$ cat src/rtl/seq_muldiv_unit_if.sv
// ---------------------------------------------------------------------------
// seq_muldiv_unit_if
// Issue/result bundle between the control unit and the multi-cycle
// multiply/divide engine.
//   start      issue request (sampled only while the engine is idle)
//   op         0=MUL 1=DIV 2=MOD 3=illegal
//   x_in/y_in  operands (multiplicand/dividend, multiplier/divisor)
//   result     MUL low half, DIV quotient, MOD remainder
//   result_hi  MUL high half, zero otherwise
//   ALU_ready  one-cycle completion pulse
//   flags      {V,C,N,Z}
// master = control-unit side, slave = engine side.
// ---------------------------------------------------------------------------
interface seq_muldiv_unit_if #(
    parameter int WIDTH = 16
);
    logic             start;
    logic [1:0]       op;
    logic [WIDTH-1:0] x_in;
    logic [WIDTH-1:0] y_in;
    logic [WIDTH-1:0] result;
    logic [WIDTH-1:0] result_hi;
    logic             ALU_ready;
    logic [3:0]       flags;

    modport master (
        output start, op, x_in, y_in,
        input  result, result_hi, ALU_ready, flags
    );

    modport slave (
        input  start, op, x_in, y_in,
        output result, result_hi, ALU_ready, flags
    );
endinterface

$ cat src/rtl/seq_muldiv_unit.sv
// ---------------------------------------------------------------------------
// seq_muldiv_unit
// Multi-cycle unsigned multiply / divide / modulo engine. Normal operations
// take WIDTH iterations (one per cycle); divide-by-zero and the illegal
// opcode finish immediately. ALU_ready pulses for one cycle in DONE, when
// result/result_hi/flags have just been updated.
// Ports:
//   clk    rising-edge clock
//   reset  synchronous, active-low
//   bus    seq_muldiv_unit_if slave (start/op/x_in/y_in in,
//          result/result_hi/ALU_ready/flags out)
// ---------------------------------------------------------------------------
module seq_muldiv_unit #(
    parameter int WIDTH = 16
) (
    input  logic               clk,
    input  logic               reset,
    seq_muldiv_unit_if.slave   bus
);
    localparam int CW = (WIDTH > 1) ? $clog2(WIDTH) : 1;
    localparam logic [CW-1:0] LAST_ITER = CW'(WIDTH - 1);

    localparam logic [1:0] OP_MUL = 2'd0;
    localparam logic [1:0] OP_DIV = 2'd1;
    localparam logic [1:0] OP_MOD = 2'd2;
    localparam logic [1:0] OP_ILL = 2'd3;

    localparam logic [1:0] ST_IDLE = 2'd0;
    localparam logic [1:0] ST_BUSY = 2'd1;
    localparam logic [1:0] ST_DONE = 2'd2;

    logic [1:0]       state;
    logic [CW-1:0]    counter;
    logic [1:0]       op_q;
    // MUL: acc_hi = running high half, acc_lo = multiplier shifting out /
    //      product low half shifting in, opnd_b = multiplicand.
    // DIV: acc_hi = partial remainder, acc_lo = dividend shifting out /
    //      quotient shifting in, opnd_b = divisor.
    logic [WIDTH-1:0] acc_hi;
    logic [WIDTH-1:0] acc_lo;
    logic [WIDTH-1:0] opnd_b;

    logic [WIDTH-1:0] result_q;
    logic [WIDTH-1:0] result_hi_q;
    logic [3:0]       flags_q;

    // ---------------- one iteration of the datapath ----------------
    logic [WIDTH:0]   mul_sum;
    logic [WIDTH:0]   div_shift;   // WIDTH+1-bit partial remainder
    logic             div_fits;
    logic [WIDTH-1:0] div_rem;
    logic [WIDTH-1:0] nxt_hi;
    logic [WIDTH-1:0] nxt_lo;

    // NOTE: every always_comb output gets a default first so no path
    // leaves it unassigned and no latch is inferred.
    always_comb begin
        mul_sum   = {1'b0, acc_hi} + (acc_lo[0] ? {1'b0, opnd_b} : '0);
        div_shift = {acc_hi, acc_lo[WIDTH-1]};
        div_fits  = (div_shift >= {1'b0, opnd_b});
        // The true difference is below the divisor, so WIDTH bits suffice.
        div_rem   = div_shift[WIDTH-1:0] - opnd_b;
        nxt_hi    = acc_hi;
        nxt_lo    = acc_lo;
        if (op_q == OP_MUL) begin
            nxt_hi = mul_sum[WIDTH:1];
            nxt_lo = {mul_sum[0], acc_lo[WIDTH-1:1]};
        end else if (div_fits) begin
            nxt_hi = div_rem;
            nxt_lo = {acc_lo[WIDTH-2:0], 1'b1};
        end else begin
            nxt_hi = div_shift[WIDTH-1:0];
            nxt_lo = {acc_lo[WIDTH-2:0], 1'b0};
        end
    end

    // ---------------- completion values ----------------
    logic             fast_done;   // skip BUSY: illegal op or divide by zero
    logic             fin_load;
    logic [WIDTH-1:0] fin_res;
    logic [WIDTH-1:0] fin_hi;
    logic             fin_c;
    logic             fin_v;

    always_comb begin
        fast_done = (bus.op == OP_ILL) ||
                    ((bus.op != OP_MUL) && (bus.y_in == '0));
        fin_load  = 1'b0;
        fin_res   = '0;
        fin_hi    = '0;
        fin_c     = 1'b0;
        fin_v     = 1'b0;
        if (state == ST_IDLE && bus.start && fast_done) begin
            fin_load = 1'b1;
            if (bus.op == OP_DIV) begin
                fin_res = '1;
                fin_v   = 1'b1;
            end else if (bus.op == OP_MOD) begin
                fin_res = bus.x_in;
                fin_v   = 1'b1;
            end
        end else if (state == ST_BUSY && counter == LAST_ITER) begin
            fin_load = 1'b1;
            case (op_q)
                OP_MUL: begin
                    fin_res = nxt_lo;
                    fin_hi  = nxt_hi;
                    fin_c   = (nxt_hi != '0);
                    fin_v   = (nxt_hi != '0);
                end
                OP_DIV:  fin_res = nxt_lo;
                default: fin_res = nxt_hi;
            endcase
        end
    end

    // ---------------- control and architectural outputs ----------------
    // NOTE: sequential state uses non-blocking assignments only, so every
    // register samples the pre-edge values of the others.
    always_ff @(posedge clk) begin
        if (!reset) begin
            state       <= ST_IDLE;
            counter     <= '0;
            result_q    <= '0;
            result_hi_q <= '0;
            flags_q     <= '0;
        end else begin
            case (state)
                ST_IDLE: begin
                    if (bus.start) begin
                        counter <= '0;
                        state   <= fast_done ? ST_DONE : ST_BUSY;
                    end
                end
                ST_BUSY: begin
                    counter <= counter + 1'b1;
                    if (counter == LAST_ITER) begin
                        state <= ST_DONE;
                    end
                end
                default: state <= ST_IDLE;
            endcase
            if (fin_load) begin
                result_q    <= fin_res;
                result_hi_q <= fin_hi;
                flags_q     <= {fin_v, fin_c, fin_res[WIDTH-1], fin_res == '0};
            end
        end
    end

    // NOTE: the operand/accumulator registers are left unreset on purpose;
    // they are always loaded at issue before anything reads them.
    always_ff @(posedge clk) begin
        if (state == ST_IDLE && bus.start) begin
            op_q   <= bus.op;
            acc_hi <= '0;
            if (bus.op == OP_MUL) begin
                acc_lo <= bus.y_in;
                opnd_b <= bus.x_in;
            end else begin
                acc_lo <= bus.x_in;
                opnd_b <= bus.y_in;
            end
        end else if (state == ST_BUSY) begin
            acc_hi <= nxt_hi;
            acc_lo <= nxt_lo;
        end
    end

    assign bus.result    = result_q;
    assign bus.result_hi = result_hi_q;
    assign bus.flags     = flags_q;
    assign bus.ALU_ready = (state == ST_DONE);

endmodule
$ cat src/flat_wrapper.sv
// flat-port wrapper written by rule: the top's interface ports become plain ports
module seq_muldiv_unit_flat 
#(
    parameter int WIDTH = 16
)
  (clk, reset, bus_start, bus_op, bus_x_in, bus_y_in, bus_result, bus_result_hi, bus_ALU_ready, bus_flags);
  seq_muldiv_unit_if #(.WIDTH(WIDTH)) bus_i ();
  input  logic clk;
  input  logic reset;
  input wire logic [$bits(bus_i.start)-1:0] bus_start;
  input wire logic [$bits(bus_i.op)-1:0] bus_op;
  input wire logic [$bits(bus_i.x_in)-1:0] bus_x_in;
  input wire logic [$bits(bus_i.y_in)-1:0] bus_y_in;
  output wire logic [$bits(bus_i.result)-1:0] bus_result;
  output wire logic [$bits(bus_i.result_hi)-1:0] bus_result_hi;
  output wire logic [$bits(bus_i.ALU_ready)-1:0] bus_ALU_ready;
  output wire logic [$bits(bus_i.flags)-1:0] bus_flags;
  assign bus_i.start = bus_start;
  assign bus_i.op = bus_op;
  assign bus_i.x_in = bus_x_in;
  assign bus_i.y_in = bus_y_in;
  assign bus_result = bus_i.result;
  assign bus_result_hi = bus_i.result_hi;
  assign bus_ALU_ready = bus_i.ALU_ready;
  assign bus_flags = bus_i.flags;
  seq_muldiv_unit #(.WIDTH(WIDTH)) u_core (.clk(clk), .reset(reset), .bus(bus_i));
endmodule
$ cat config.mk
export PLATFORM = asap7
export DESIGN_NAME = seq_muldiv_unit_flat
export DESIGN_NICKNAME = d
export VERILOG_FILES = /design/src/rtl/seq_muldiv_unit_if.sv /design/src/rtl/seq_muldiv_unit.sv /design/src/flat_wrapper.sv
export SDC_FILE = /design/constraint.sdc
export NUM_CORES = 1
export LEC_CHECK = 0
export BUFFER_PORTS_ARGS = -buffer_cell BUFx2_ASAP7_75t_R
export CORE_ASPECT_RATIO = 1.2
export CORE_UTILIZATION = 35
export CORNER = TC
export CTS_CLUSTER_DIAMETER = 25
export CTS_CLUSTER_SIZE = 12
export DETAILED_ROUTE_END_ITERATION = 10
export PLACE_DENSITY = 0.54
export SLEW_MARGIN = 20
export SYNTH_ARGS = -nofsm -noshare
export SYNTH_HDL_FRONTEND = slang
export SYNTH_SLANG_ARGS = --single-unit
$ cat constraint.sdc
# times in ps, capacitances in fF
create_clock -name clk -period 1145 [get_ports clk]
set_input_delay 57.25 -clock clk [delete_from_list [all_inputs] [get_ports clk]]
set_output_delay 57.25 -clock clk [all_outputs]
set_load 5 [all_outputs]
; ---- After elaboration in Yosys (flattened, before gate mapping)
; Index checks and enable logic that the tools add are counted.
[op_classes]
n_addsub = 3
n_lt_le_gt_ge = 1
eq_ne = 9
n_mux = 31
reduce_logical = 17
[ops]
columns = op, n
row1 = 2-to-1 mux 16 bit, 16
row2 = zero test 16 bit, 2
row3 = adder 16 x 17 -> 17 bit, 1
row4 = >= comparator 17 x 16 -> 1 bit, 1
row5 = nonzero test 16 bit, 1
row6 = subtractor 16 bit, 1
row7 = 2-to-1 mux 1 bit, 9
row8 = case mux 4 bit (2 select lines), 1
row9 = == test 2 x 1 -> 1 bit (second input constant), 3
row10 = == test 2 bit (second input constant), 3
row11 = zero test 2 bit, 3
row12 = 2-to-1 mux 2 bit, 3
row13 = nonzero test 2 bit, 3
row14 = adder 4 x 1 -> 4 bit (second input constant), 1
row15 = == test 4 bit (second input constant), 1
row16 = logical AND 1 bit, 4
row17 = 2-to-1 mux 4 bit, 1
row18 = inequality test 2 bit (second input constant), 2
row19 = case mux 2 bit (2 select lines), 1
row20 = AND reduction 2 bit, 2
row21 = OR reduction 2 bit, 1
row22 = logical OR 1 bit, 1
[totals]
regBits = 92

; ---- Depth between registers and ports, before layout
; Gate-level depths: netlist of the first run.
[logic_depth]
ltp_word = 7
depth_mapped = 16
depth_no_buf = 13

; ---- Worst setup path after synthesis of the first run
; Ideal clock, no wire load.
[synth_timing]
path_type = register to register
from = reg u_core.acc_lo[0]
to = reg u_core.flags_q[3] (netlist: u_core.bus.flags[3])
arrival_time_ps = 597.4
required_ps = 1139.3
setup_slack_ps = 542.0
path_stages_with_launch = 17
n_path_buf = 4
synth_period_minus_slack_ps = 603.0
path_cell_list = DFFHQNx1 BUFx2 BUFx3 BUFx2 BUFx2 OR3x1 FAx1 AO21x1 AOI211x1 AO222x2 OA22x2 XNOR2x1 OA221x2 OR5x1 OR5x1 OA31x2 OA21x2
[synth_via]
elab_chain_len = 7
[synth_lines]
columns = element, line
row1 = "start, declared", seq_muldiv_unit.sv:40  ; logic [WIDTH-1:0] acc_lo;
row2 = "start signal, assigned", seq_muldiv_unit.sv:158  ; acc_lo <= bus.y_in;
row3 = "start signal, assigned", seq_muldiv_unit.sv:161  ; acc_lo <= bus.x_in;
row4 = "start signal, assigned", seq_muldiv_unit.sv:166  ; acc_lo <= nxt_lo;
row5 = 2-to-1 mux 16 bit, seq_muldiv_unit.sv:58  ; mul_sum = {1'b0, acc_hi} + (acc_lo[0] ? {1'b0, opnd_b} : '0);
row6 = adder 16 x 17 -> 17 bit, seq_muldiv_unit.sv:58
row7 = 2-to-1 mux 16 bit, seq_muldiv_unit.sv:65  ; if (op_q == OP_MUL) begin
row8 = nonzero test 16 bit, seq_muldiv_unit.sv:109  ; fin_v = (nxt_hi != '0);
row9 = 2-to-1 mux 1 bit, seq_muldiv_unit.sv:104  ; case (op_q)
row10 = 2-to-1 mux 1 bit, seq_muldiv_unit.sv:102  ; end else if (state == ST_BUSY && counter == LAST_ITER) begin
row11 = 2-to-1 mux 1 bit, seq_muldiv_unit.sv:93  ; if (state == ST_IDLE && bus.start && fast_done) begin
row12 = "end signal, assigned", seq_muldiv_unit.sv:146  ; flags_q <= {fin_v, fin_c, fin_res[WIDTH-1], fin_res == '0};
row13 = "end, declared", seq_muldiv_unit.sv:45  ; logic [3:0] flags_q;
; No other way between the ends.
; A chain may end at the register's enable or synchronous reset.

; ---- Final worst setup path of the first run
; Same ends and word-level chain as after synthesis.

==> results of run 1 <==
## layer usage
metal	part of all wire [%]	vias to the layer above	track usage, %
M4	6.2	65	1.55
M1	-	3453	-
M6	0	2	0
M5	1.7	2	1.68
M3	54	528	22.5
M2	38	5292	21.6
M7	0.12	-	0.110
## worst paths after layout
check | start | cells after the start | endpoint
max | u_core.acc_lo[0] | 13 | u_core.bus.flags[3]
min | bus_op[0] | 2 | u_core.op_q[0]
max reg2reg | u_core.acc_lo[0] | 13 | u_core.bus.flags[3]
min reg2reg | u_core.acc_lo[6] | 1 | u_core.acc_lo[6]
## power groups by stage
stage	Clock, uW	Combinational, uW	Sequential (uW)
floorplan	0	202	127
global placement	0	215	141
detailed placement	0	215	141
CTS	70.8	216	137
global route	73.7	224	138
finish	70.0	217	137
## cell usage after synthesis, types with 7 or more instances
cell type and n:
XOR2x2_ASAP7_75t_R 8, OR3x1_ASAP7_75t_R 28, OA21x2_ASAP7_75t_R 64, OR2x2_ASAP7_75t_R 26, AO32x1_ASAP7_75t_R 28, BUFx3_ASAP7_75t_R 8, AO221x1_ASAP7_75t_R 14, AOI21x1_ASAP7_75t_R 36
AO21x1_ASAP7_75t_R 68, AND3x1_ASAP7_75t_R 36, XNOR2x2_ASAP7_75t_R 51, AND2x2_ASAP7_75t_R 74, AND4x1_ASAP7_75t_R 8, OR4x1_ASAP7_75t_R 8, OAI22x1_ASAP7_75t_R 9, MAJx2_ASAP7_75t_R 13
OA211x2_ASAP7_75t_R 47, DFFHQNx1_ASAP7_75t_R 91, OA22x2_ASAP7_75t_R 7, NAND2x1_ASAP7_75t_R 64, INVx1_ASAP7_75t_R 91, BUFx2_ASAP7_75t_R 56, NOR2x1_ASAP7_75t_R 41, OAI21x1_ASAP7_75t_R 17
BUFx6f_ASAP7_75t_R 8
## through the flow
stage | instances | hold slack (ps) | util (%) | total power, uW
final | 1135 | 20.0 | 37.5 | 425
after global routing | 1135 | 16.7 | 37.5 | 436
after CTS | 1135 | 17.7 | 37.5 | 423
after detailed placement | 1119 | 56.6 | 36.7 | 356
after global placement | 1117 | 56.6 | 36.6 | 356
after floorplan | 969 | 54.5 | - | 328
## worst max-delay path: stages, from the launching register on
cell and delay [ps]:
DFFHQNx1_ASAP7_75t_R 52, BUFx3_ASAP7_75t_R 55, OR3x1_ASAP7_75t_R 52, FAx1_ASAP7_75t_R 45, AO21x1_ASAP7_75t_R 31, AOI211x1_ASAP7_75t_R 26
AO222x2_ASAP7_75t_R 53, OA22x2_ASAP7_75t_R 37, XNOR2x1_ASAP7_75t_R 28, OA221x2_ASAP7_75t_R 39, OR5x1_ASAP7_75t_R 43, OR5x1_ASAP7_75t_R 49
OA31x2_ASAP7_75t_R 27, OA21x2_ASAP7_75t_R 25
## cell type report
cell class / count / area [um2]
Clock inverter: 4 / 0.642
Multi-Input combinational cell: 711 / 79.2
Sequential cell: 91 / 26.5
Inverter: 92 / 4.04
Clock buffer: 12 / 1.76
Timing Repair Buffer: 79 / 5.96
Tap cell: 146 / 4.26
Fill cell: 1710 / 204
## registers in the layout (all words and copies together) (netlist names)
| signal | count |
|---|---|
| u_core.counter | 4 |
| u_core.state | 2 |
| u_core.bus.flags | 4 |
| u_core.acc_hi | 16 |
| u_core.bus.result_hi | 16 |
| u_core.bus.result | 15 |
| u_core.opnd_b | 16 |
| u_core.acc_lo | 16 |
| u_core.op_q | 2 |
## logic make-up after synthesis
family,count (synthesis),synth area share [%]
AOI/OAI and AO/OA,335,34.4
xor gates and xnor gates,63,8.74
adders and majority gates,15,1.82
buffers and inverters,167,9.02
DFF,91,22.8
and+or+nand+nor,298,23.2
==> results.py, run 1 <==
metrics = {
    "clock_tree": {
        "cts-root-buf": "BUFx4_ASAP7_75t_R",
        "post_cts.repair.setup_buffers": 0,
        "cts.htree.levels": 3,
        "post_cts_clock_slew_at_the_launch_and_capture_registers_of_the_worst_setup_and_hold_paths_ps": 30,
        "cts_tree": "built",
        "post_cts_resize_count": 0,
        "insertion_delay_ps": 70,
        "clock_path_buffers": 2,
        "clock_sinks": 91,
        "tritoncts.num_buffers": 9,
        "postCtsHoldBufs": 0,
    },
    "finish": {
        "num_antenna_cells": 0,
        "finalNetCount": 1023,
        "final_design_area_no_fill_um2": 122,
        "syn_to_final_growth_pct": 5.32,
        "share_of_final_layout_standard_cells_stronger_than_drive_strength_1_pct": 41.7,
        "mostFrequentLayoutCells": "91 x INVx1_ASAP7_75t_R, 91 x DFFHQNx1_ASAP7_75t_R, 74 x AND2x2_ASAP7_75t_R",
    },
    "die": {
        "core-area_um2": 327,
        "die_height_um": 22.0,
        "initial_core_util_pct": 35.6,
        "design.portCount": 74,
        "design.die.area_um2": 409,
        "floorplan.rows": 73,
        "die_width_um": 18.6,
    },
    "pwr": {
        "p_switching_uw": 176,
        "power.sequential.fraction_pct": 32.3,
        "power.clock.fraction_pct": 16.5,
        "netSwitchingFraction_pct": 41.3,
        "power.internal_uw": 249,
        "p_leak_uw": 0.109,
        "power_per_cell_area_mw_per_mm2": 3470,
        "power.ir.vdd_worst_v": 0.000908,
        "comb_power_share_pct": 51.2,
    },
    "timing": {
        "timing_max_transition_violations_final": 0,
        "finalWorstPathRequiredPeriod_ps": 568,
        "timing.max_slew.rel_slack_pct": 21.8,
        "totalNegativeSetupSlack_ps": 0,
        "postLayoutSetupSlackWorst_ps": 577,
        "final_hold_viol_count": 0,
        "max_clock_freq_mhz": 1760,
        "finalCritPeriodShare_pct": 49.6,
        "grt_setup_unrepaired": "false",
        "final_worst_clock_skew_ps": 5.56,
        "setup_violations": 0,
        "worst-slew-pin-transition_ps": 250,
    },
    "run": {
        "max-cap-violations": 0,
    },
    "placement": {
        "final_wtd_congestion": 0.640,
        "detailed_place_hpwl_um": 2700,
        "pre_cts_slack_ps": 564,
        "placement.io_buffers": 73,
        "placed_area_um2": 120,
    },
    "setup_path": {
        "worst-endpoint-required_ps": 1212,
        "crit_path_dat_ps": 635,
        "critical_path_peak_fanout": 44,
        "setup.reg_to_reg.worst_slack_ps": 577,
        "worstSetupPathType": "reg -> reg",
        "worst_setup_sp_type": "register",
        "worstSetupEndpointType": "register",
    },
    "global_routing": {
        "global_route_total_usage_across_every_layer_pct": 9.91,
        "globalRoute.totalOverflow": 0,
        "grt_pass1_vias": 8150,
        "grt_max_degree": 45,
        "grt_first_pass_wirelength_um": 4930,
    },
    "route": {
        "route.detailed.drc": 0,
        "m2_wl_um": 1290,
        "drt-wirelength-per-cell_um": 3.01,
        "detailedRoute.firstIterationViolations": 319,
        "detail_route.vias_per_cell": 8.23,
        "antenna_violating_nets_post_route": 0,
        "route.m3.wl_um": 1850,
        "detailroute.wirelength.m4_um": 213,
        "vias": 9342,
        "detail_route.wirelength_um": 3410,
        "firstDrtPassIters": 4,
    },
    "yosys": {
        "netlist-cell-type-count": 49,
        "post_synth.cell_area_avg_um2": 0.120,
        "syn-num-nets": 1008,
        "synth_top_area_cell": "DFFHQNx1_ASAP7_75t_R",
        "ys_seq_elements": 91,
        "yosysWarningCount": 1,
        "synth_flop_cell": "DFFHQNx1_ASAP7_75t_R",
        "asyncSetResetFlopFracSynth_pct": 0,
        "synth_seq_area_share_pct": 22.8,
        "synth_area_um2": 116,
        "netlist.area_leader.share_pct": 22.8,
        "count_of_mapped_cells_out_of_synthesis": 969,
        "netlist_top_cells_area": "DFFHQNx1_ASAP7_75t_R 23%, XNOR2x2_ASAP7_75t_R 7.0%, OA21x2_ASAP7_75t_R 5.6%",
    },
    "worst_hold_path": {
        "hp-class": "in -> reg",
    },
    "run_status": {
        "run_status": "complete, no violations",
    },
}
Power figures use the tool's default switching activity.
==> run 2, diff against run 1 <==
--- a/config.mk
+++ b/config.mk
@@ -5,6 +5,7 @@
 export SDC_FILE = /design/constraint.sdc
 export NUM_CORES = 1
 export LEC_CHECK = 0
+export ABC_AREA = 1
 export BUFFER_PORTS_ARGS = -buffer_cell BUFx2_ASAP7_75t_R
 export CORE_ASPECT_RATIO = 1.2
 export CORE_UTILIZATION = 35
@@ -12,7 +13,7 @@
 export CTS_CLUSTER_DIAMETER = 25
 export CTS_CLUSTER_SIZE = 12
 export DETAILED_ROUTE_END_ITERATION = 10
-export PLACE_DENSITY = 0.54
+export PLACE_DENSITY = 0.56
 export SLEW_MARGIN = 20
 export SYNTH_ARGS = -nofsm -noshare
 export SYNTH_HDL_FRONTEND = slang
==> constraint.sdc (replaced) <==
# times in ps, capacitances in fF
create_clock -name clk -period 512 [get_ports clk]
set_input_delay 25.6 -clock clk [delete_from_list [all_inputs] [get_ports clk]]
set_output_delay 25.6 -clock clk [all_outputs]
set_load 5 [all_outputs]
==> results.py, run 2 <==
metrics = {
    "yosys": {
        "post_synth.cell_area_avg_um2": 0.112,
        "synth-adder-area-share_pct": 0.459,
        "count_of_mapped_cells_out_of_synthesis": 1079,
        "syn-num-nets": 1118,
        "synth.top_cells.by_count": "137 x INVx1_ASAP7_75t_R, 106 x NOR2x1_ASAP7_75t_R, 104 x AO21x1_ASAP7_75t_R, 102 x NAND2x1_ASAP7_75t_R, 91 x DFFHQNx1_ASAP7_75t_R",
        "dominant_combinational_cell_family_by_area_after_synthesis": "compound AO/OA/AOI/OAI gates",
        "netlist.area_leader.share_pct": 22.0,
        "synth_compound_area_share_pct": 33.0,
        "synth_area_um2": 121,
        "ys_seq_elements": 91,
        "yosysWarningCount": 1,
        "synth_simple_gate_area_share_pct": 28.5,
        "synth_top_area_cell": "DFFHQNx1_ASAP7_75t_R",
        "netlist_top_cells_area": "DFFHQNx1_ASAP7_75t_R 22%, OAI21x1_ASAP7_75t_R 7.8%, NOR2x1_ASAP7_75t_R 7.7%",
        "asyncSetResetFlopFracSynth_pct": 0,
        "netlist-cell-type-count": 39,
        "yosys.cell_count.top_type": "INVx1_ASAP7_75t_R",
        "synth_flop_cell": "DFFHQNx1_ASAP7_75t_R",
        "synth_seq_area_share_pct": 22.0,
        "parity_gate_share_of_the_synthesized_area_counting_xor_and_xnor_cells_pct": 6.12,
    },
    "finish": {
        "num_antenna_cells": 0,
        "syn_to_final_growth_pct": 8.69,
        "final_design_area_no_fill_um2": 131,
        "layout_commonest_cell": "INVx1_ASAP7_75t_R",
        "finalNetCount": 1196,
        "post-route-util_pct": 38.4,
        "mostFrequentLayoutCells": "137 x INVx1_ASAP7_75t_R, 111 x BUFx2_ASAP7_75t_R, 106 x NOR2x1_ASAP7_75t_R",
        "share_of_final_layout_standard_cells_stronger_than_drive_strength_1_pct": 29.5,
    },
    "setup_path": {
        "rr_startpoint": "u_core.acc_hi[8]",
        "timing.reg2reg.worst_path_depth": 13,
        "timing_startpoint_of_the_critical_path": "u_core.acc_hi[8]",
        "timing.rr.end": "u_core.bus.flags[2]",
        "worstSetupEndpointType": "register",
        "crit_path_dat_ps": 513,
        "worstSetupPathType": "reg -> reg",
        "worst_setup_path_endpoint": "u_core.bus.flags[2]",
        "worst_setup_sp_type": "register",
        "worst-endpoint-required_ps": 566,
        "critical_path_peak_fanout": 8,
        "setup.reg_to_reg.worst_slack_ps": 53,
    },
    "route": {
        "detail_route.vias_per_cell": 7.13,
        "detailroute.wirelength.m4_um": 179,
        "route.m3.wl_um": 1860,
        "route.detailed.drc": 0,
        "uppermost_layer_routed": "M5",
        "m2_wl_um": 1240,
        "antenna_violating_nets_post_route": 0,
        "drt-wirelength-per-cell_um": 2.55,
        "detail_route.wirelength_um": 3340,
        "vias": 9358,
        "firstDrtPassIters": 4,
        "detailedRoute.firstIterationViolations": 155,
    },
    "placement": {
        "final_wtd_congestion": 0.610,
        "placement.io_buffers": 73,
        "placed_area_um2": 126,
        "detailed_place_hpwl_um": 2720,
    },
    "die": {
        "floorplan.rows": 75,
        "design.die.area_um2": 424,
        "die_width_um": 19.0,
        "die_height_um": 22.4,
        "initial_core_util_pct": 35.3,
        "core-area_um2": 342,
        "design.portCount": 74,
    },
    "clock_tree": {
        "cts-root-buf": "BUFx4_ASAP7_75t_R",
        "cts_tree": "built",
        "tritoncts.num_buffers": 9,
        "post_cts_clock_slew_at_the_launch_and_capture_registers_of_the_worst_setup_and_hold_paths_ps": 32,
        "insertion_delay_ps": 70,
        "clock_path_buffers": 2,
        "clock_sinks": 91,
        "cts.htree.levels": 3,
    },
    "pwr": {
        "power.ir.vdd_worst_v": 0.00260,
        "power_per_cell_area_mw_per_mm2": 10200,
        "p_leak_uw": 0.115,
    },
    "timing": {
        "final_hold_viol_count": 0,
        "fin_worst_hold_slack_ps": 3.24,
        "final_worst_clock_skew_ps": 5.90,
        "timing.max_slew.rel_slack_pct": 46.6,
        "finalWorstPathRequiredPeriod_ps": 459,
        "totalNegativeSetupSlack_ps": 0,
        "max_clock_freq_mhz": 2180,
        "finalCritPeriodShare_pct": 89.7,
        "timing_max_transition_violations_final": 0,
        "grt_setup_unrepaired": "false",
        "worst-slew-pin-transition_ps": 171,
        "setup_violations": 0,
    },
    "worst_hold_path": {
        "hp-class": "in -> reg",
        "hp-start": "bus_y_in[1]",
    },
    "global_routing": {
        "global_route_total_usage_across_every_layer_pct": 9.47,
        "globalRoute.totalOverflow": 0,
        "grt_first_pass_wirelength_um": 4910,
        "grt_pass1_vias": 8538,
        "grt_max_degree": 45,
    },
    "run": {
        "max-cap-violations": 0,
    },
    "run_status": {
        "run_status": "complete, no violations",
    },
}
-- run 2: cell count changes after synthesis, sizes merged, moves of 15 or more --
cell and change:
NAND2 +44, NAND3 +15, AO32 -19, OR2 -23, INV +50, NOR2 +69
OAI21 +64, XOR2 +20, OA211 -40, AO21 +36, XNOR2 -37, AOI21 +37
-- run 2: kinds of logic after synthesis --
family	count (synthesis)
adders and majority gates	3
buffers and inverters	204
DFF	91
xor gates and xnor gates	46
and+or+nand+nor	367
AOI/OAI and AO/OA	368
-- run 2: metrics by stage --
stage / std cells / setup WS [ps] / total power, uW
5_1_grt: 1312 / 36.7 / 1380
3_3_place_gp: 1258 / 60.4 / 1210
6_report: 1312 / 53.0 / 1340
4_1_cts: 1306 / 56.1 / 1340
2_1_floorplan: 1079 / 92.2 / 1120
3_5_place_dp: 1258 / 61.5 / 1210
-- run 2: what timing repair did --
item | CTS | global route
hold buffers | 32 | 6
gates resized for setup | 0 | 0
setup buffers | 0 | 0
endpoints found under the hold margin | 20 | 6
-- run 2: cell type report --
class / count / area (um2)
Fill cell: 1742 / 211
Multi-Input combinational cell: 784 / 82.3
Sequential cell: 91 / 26.5
Timing Repair Buffer: 129 / 9.72
Inverter: 142 / 6.31
Tap cell: 150 / 4.37
Clock buffer: 11 / 1.15
Clock inverter: 5 / 0.933
-- run 2: worst min path at each step --
stage	endpoint	slack, ps	cells after the start
global route	u_core.opnd_b[10]	0.5	3
CTS	u_core.opnd_b[6]	0.02	3
finish	u_core.acc_lo[1]	3	4
global placement	u_core.acc_lo[7]	57	1
floorplan	u_core.acc_lo[1]	33	2
detailed placement	u_core.acc_lo[7]	57	1
-- run 2: metal layers --
metal  global-route usage, %  vias up
M1                         -     3701
M2                      19.9     5189
M3                      22.2      411
M4                      1.37       57
M5                      1.81        0
M6                         0        0
M7                         0        -
-- run 2: worst max-delay path, cell delays in order (launching register included) --
cell                  delay [ps]
DFFHQNx1_ASAP7_75t_R          90
XOR2x2_ASAP7_75t_R            48
NOR2x1_ASAP7_75t_R            25
INVx1_ASAP7_75t_R             12
OR3x1_ASAP7_75t_R             33
AOI21x1_ASAP7_75t_R           53
NOR2x2_ASAP7_75t_R            38
NAND2x1_ASAP7_75t_R           21
NAND2x1_ASAP7_75t_R           18
OAI21x1_ASAP7_75t_R           19
NOR3x1_ASAP7_75t_R            24
NAND3x1_ASAP7_75t_R           25
OAI21x1_ASAP7_75t_R           17
AOI21x1_ASAP7_75t_R           15
-- run 2: where the power goes --
group | switching [uW] | leakage [uW] | internal, uW | total, uW
Clock | 85.7 | 0.00199 | 45.4 | 131
Sequential | 61.5 | 0.0204 | 265 | 326
Combinational | 537 | 0.0924 | 344 | 881
==> run 3, diff against run 2 <==
--- a/config.mk
+++ b/config.mk
@@ -13,7 +13,7 @@
 export CTS_CLUSTER_DIAMETER = 25
 export CTS_CLUSTER_SIZE = 12
 export DETAILED_ROUTE_END_ITERATION = 10
-export PLACE_DENSITY = 0.56
+export PLACE_DENSITY = 0.61
 export SLEW_MARGIN = 20
 export SYNTH_ARGS = -nofsm -noshare
 export SYNTH_HDL_FRONTEND = slang
==> results.py, run 3 (synthesis gave the netlist of run 2 again) <==
metrics = {
    "clock_tree": {
        "clock_path_buffers": 2,
        "clock_sinks": 91,
        "tritoncts.num_buffers": 9,
        "post_cts_resize_count": 0,
        "cts-root-buf": "BUFx4_ASAP7_75t_R",
        "postCtsHoldBufs": 38,
        "insertion_delay_ps": 71,
        "post_cts_clock_slew_at_the_launch_and_capture_registers_of_the_worst_setup_and_hold_paths_ps": 33,
        "cts_tree": "built",
        "cts.htree.levels": 3,
        "post_cts.repair.setup_buffers": 0,
    },
    "setup_path": {
        "critical_path.max_stage_delay_ps": 90,
        "kind_of_cell_adding_the_most_delay_to_the_critical_path": "simple AND/OR/NAND/NOR gates",
        "critPathBufInv": 1,
        "worstPathCellList": "XOR2x2 -> NOR2x1 -> INVx1 -> OR3x1 -> AOI21x1 -> NOR2x2 -> NAND2x1 -> NAND2x1 -> OAI21x1 -> NOR3x1 -> NAND3x1 -> OAI21x1 -> AOI21x1",
        "timing.reg2reg.worst_path_depth": 13,
        "worst-endpoint-required_ps": 566,
        "worst_setup_sp_type": "register",
        "timing.rr.end": "u_core.bus.flags[2]",
        "crit_path_dat_ps": 512,
        "critical-path-slowest-cell": "DFFHQNx1_ASAP7_75t_R",
        "rr_startpoint": "u_core.acc_hi[8]",
        "worstSetupEndpointType": "register",
        "setup.reg_to_reg.worst_slack_ps": 54,
        "critical_path_peak_fanout": 8,
        "worstSetupPathType": "reg -> reg",
    },
    "worst_hold_path": {
        "worstHoldEndpoint": "u_core.opnd_b[7]",
        "hp-class": "in -> reg",
        "hp-start": "bus_x_in[7]",
        "hold_path_depth": 3,
    },
    "route": {
        "detail_route.wirelength_um": 3250,
        "m2_wl_um": 1180,
        "drt-wirelength-per-cell_um": 2.47,
        "detailroute.wirelength.m4_um": 195,
        "firstDrtPassIters": 3,
        "detail_route.vias_per_cell": 7.08,
        "detailedRoute.firstIterationViolations": 164,
        "route.detailed.drc": 0,
        "route.m3.wl_um": 1820,
        "vias": 9310,
        "antenna_violating_nets_post_route": 0,
    },
    "die": {
        "die_width_um": 19.0,
        "design.portCount": 74,
        "die_height_um": 22.4,
        "core-area_um2": 342,
        "design.die.area_um2": 424,
        "initial_core_util_pct": 35.3,
        "floorplan.rows": 75,
    },
    "placement": {
        "detailed_place_hpwl_um": 2660,
        "final_wtd_congestion": 0.611,
        "numPlacedInstances": 1259,
        "placement.io_buffers": 73,
    },
    "pwr": {
        "power.internal_uw": 688,
        "power.sequential.fraction_pct": 23.6,
        "comb_power_share_pct": 64.1,
        "power.ir.vdd_worst_v": 0.00336,
        "p_leak_uw": 0.116,
        "power_per_cell_area_mw_per_mm2": 10400,
        "power.clock.fraction_pct": 12.3,
        "design_power_total_uw": 1380,
        "p_switching_uw": 690,
        "netSwitchingFraction_pct": 50.1,
    },
    "timing": {
        "setup_violations": 0,
        "timing_max_transition_violations_final": 0,
        "max_clock_freq_mhz": 2180,
        "timing.max_slew.rel_slack_pct": 46.9,
        "final_worst_clock_skew_ps": 6.18,
        "worst-slew-pin-transition_ps": 170,
        "grt_setup_unrepaired": "false",
        "final_hold_viol_count": 0,
        "finalWorstPathRequiredPeriod_ps": 458,
        "finalCritPeriodShare_pct": 89.4,
        "totalNegativeSetupSlack_ps": 0,
    },
    "finish": {
        "share_of_final_layout_standard_cells_stronger_than_drive_strength_1_pct": 29.7,
        "num_antenna_cells": 0,
        "layout_commonest_cell": "INVx1_ASAP7_75t_R",
        "finalNetCount": 1199,
        "mostFrequentLayoutCells": "137 x INVx1_ASAP7_75t_R, 113 x BUFx2_ASAP7_75t_R, 106 x NOR2x1_ASAP7_75t_R",
        "final.fill_count": 1791,
        "final_cells": 1315,
        "syn_to_final_growth_pct": 9.50,
    },
    "run": {
        "max-cap-violations": 0,
    },
    "global_routing": {
        "grt_max_degree": 46,
        "global_route_total_usage_across_every_layer_pct": 9.18,
        "grt_pass1_vias": 8580,
        "grt_first_pass_wirelength_um": 4780,
        "globalRoute.totalOverflow": 0,
    },
    "run_status": {
        "run_status": "complete, no violations",
    },
}
## run 3: power by group through the flow
stage | Sequential, uW | Combinational [uW] | Clock (uW)
after floorplan | 304 | 812 | 0
after global placement | 334 | 867 | 0
after detailed placement | 335 | 868 | 0
after CTS | 325 | 876 | 171
after global routing | 328 | 916 | 176
final | 326 | 882 | 170
## run 3: worst max path at each step
stage	start	end	slack (ps)	cells after the start
2_1_floorplan	u_core.acc_hi[0]	u_core.bus.flags[2]	92	16
5_1_grt	u_core.acc_hi[8]	u_core.bus.flags[2]	41	13
3_3_place_gp	u_core.acc_hi[8]	u_core.bus.flags[3]	66	14
3_5_place_dp	u_core.acc_hi[8]	u_core.bus.flags[3]	65	13
6_report	u_core.acc_hi[8]	u_core.bus.flags[2]	54	13
4_1_cts	u_core.acc_hi[8]	u_core.bus.flags[2]	60	13
## run 3: metal layers
metal,GRT usage [%],share of wire [%],vias up
M1,-,-,3707
M3,21.7,56,388
M2,18.9,36,5158
M6,0,0,0
M4,1.51,6.0,57
M5,1.65,1.9,0
M7,0,0,-
## run 3: layout make-up
cell class | instances | area (um2) | area share, %
tap | 150 | 4.37 | 3.31
multi-input combinational | 784 | 82.3 | 62.2
clock inverter | 5 | 1.04 | 0.783
timing repair buffer | 132 | 9.96 | 7.53
inverter | 142 | 6.31 | 4.77
clock buffer | 11 | 1.79 | 1.36
sequential | 91 | 26.5 | 20.1
## run 3: per-stage QoR
| stage | setup slack, ps | area [um2] | utilization, % | hold WS, ps |
|---|---|---|---|---|
| 6_report | 54.2 | 132 | 38.6 | 3.38 |
| 5_1_grt | 40.7 | 132 | 38.6 | 1.00 |
| 4_1_cts | 60.3 | 132 | 38.6 | 0.0113 |
| 3_5_place_dp | 64.8 | 127 | 37.0 | 56.8 |
| 3_3_place_gp | 65.7 | 127 | 37.0 | 57.2 |
| 2_1_floorplan | 92.2 | 121 | - | 33.3 |
## run 3: worst register-to-register path, stage by stage, from the launching register on
cell                  delay [ps]
DFFHQNx1_ASAP7_75t_R          90
XOR2x2_ASAP7_75t_R            50
NOR2x1_ASAP7_75t_R            25
INVx1_ASAP7_75t_R             13
OR3x1_ASAP7_75t_R             34
AOI21x1_ASAP7_75t_R           54
NOR2x2_ASAP7_75t_R            40
NAND2x1_ASAP7_75t_R           21
NAND2x1_ASAP7_75t_R           17
OAI21x1_ASAP7_75t_R           19
NOR3x1_ASAP7_75t_R            23
NAND3x1_ASAP7_75t_R           23
OAI21x1_ASAP7_75t_R           17
AOI21x1_ASAP7_75t_R           15
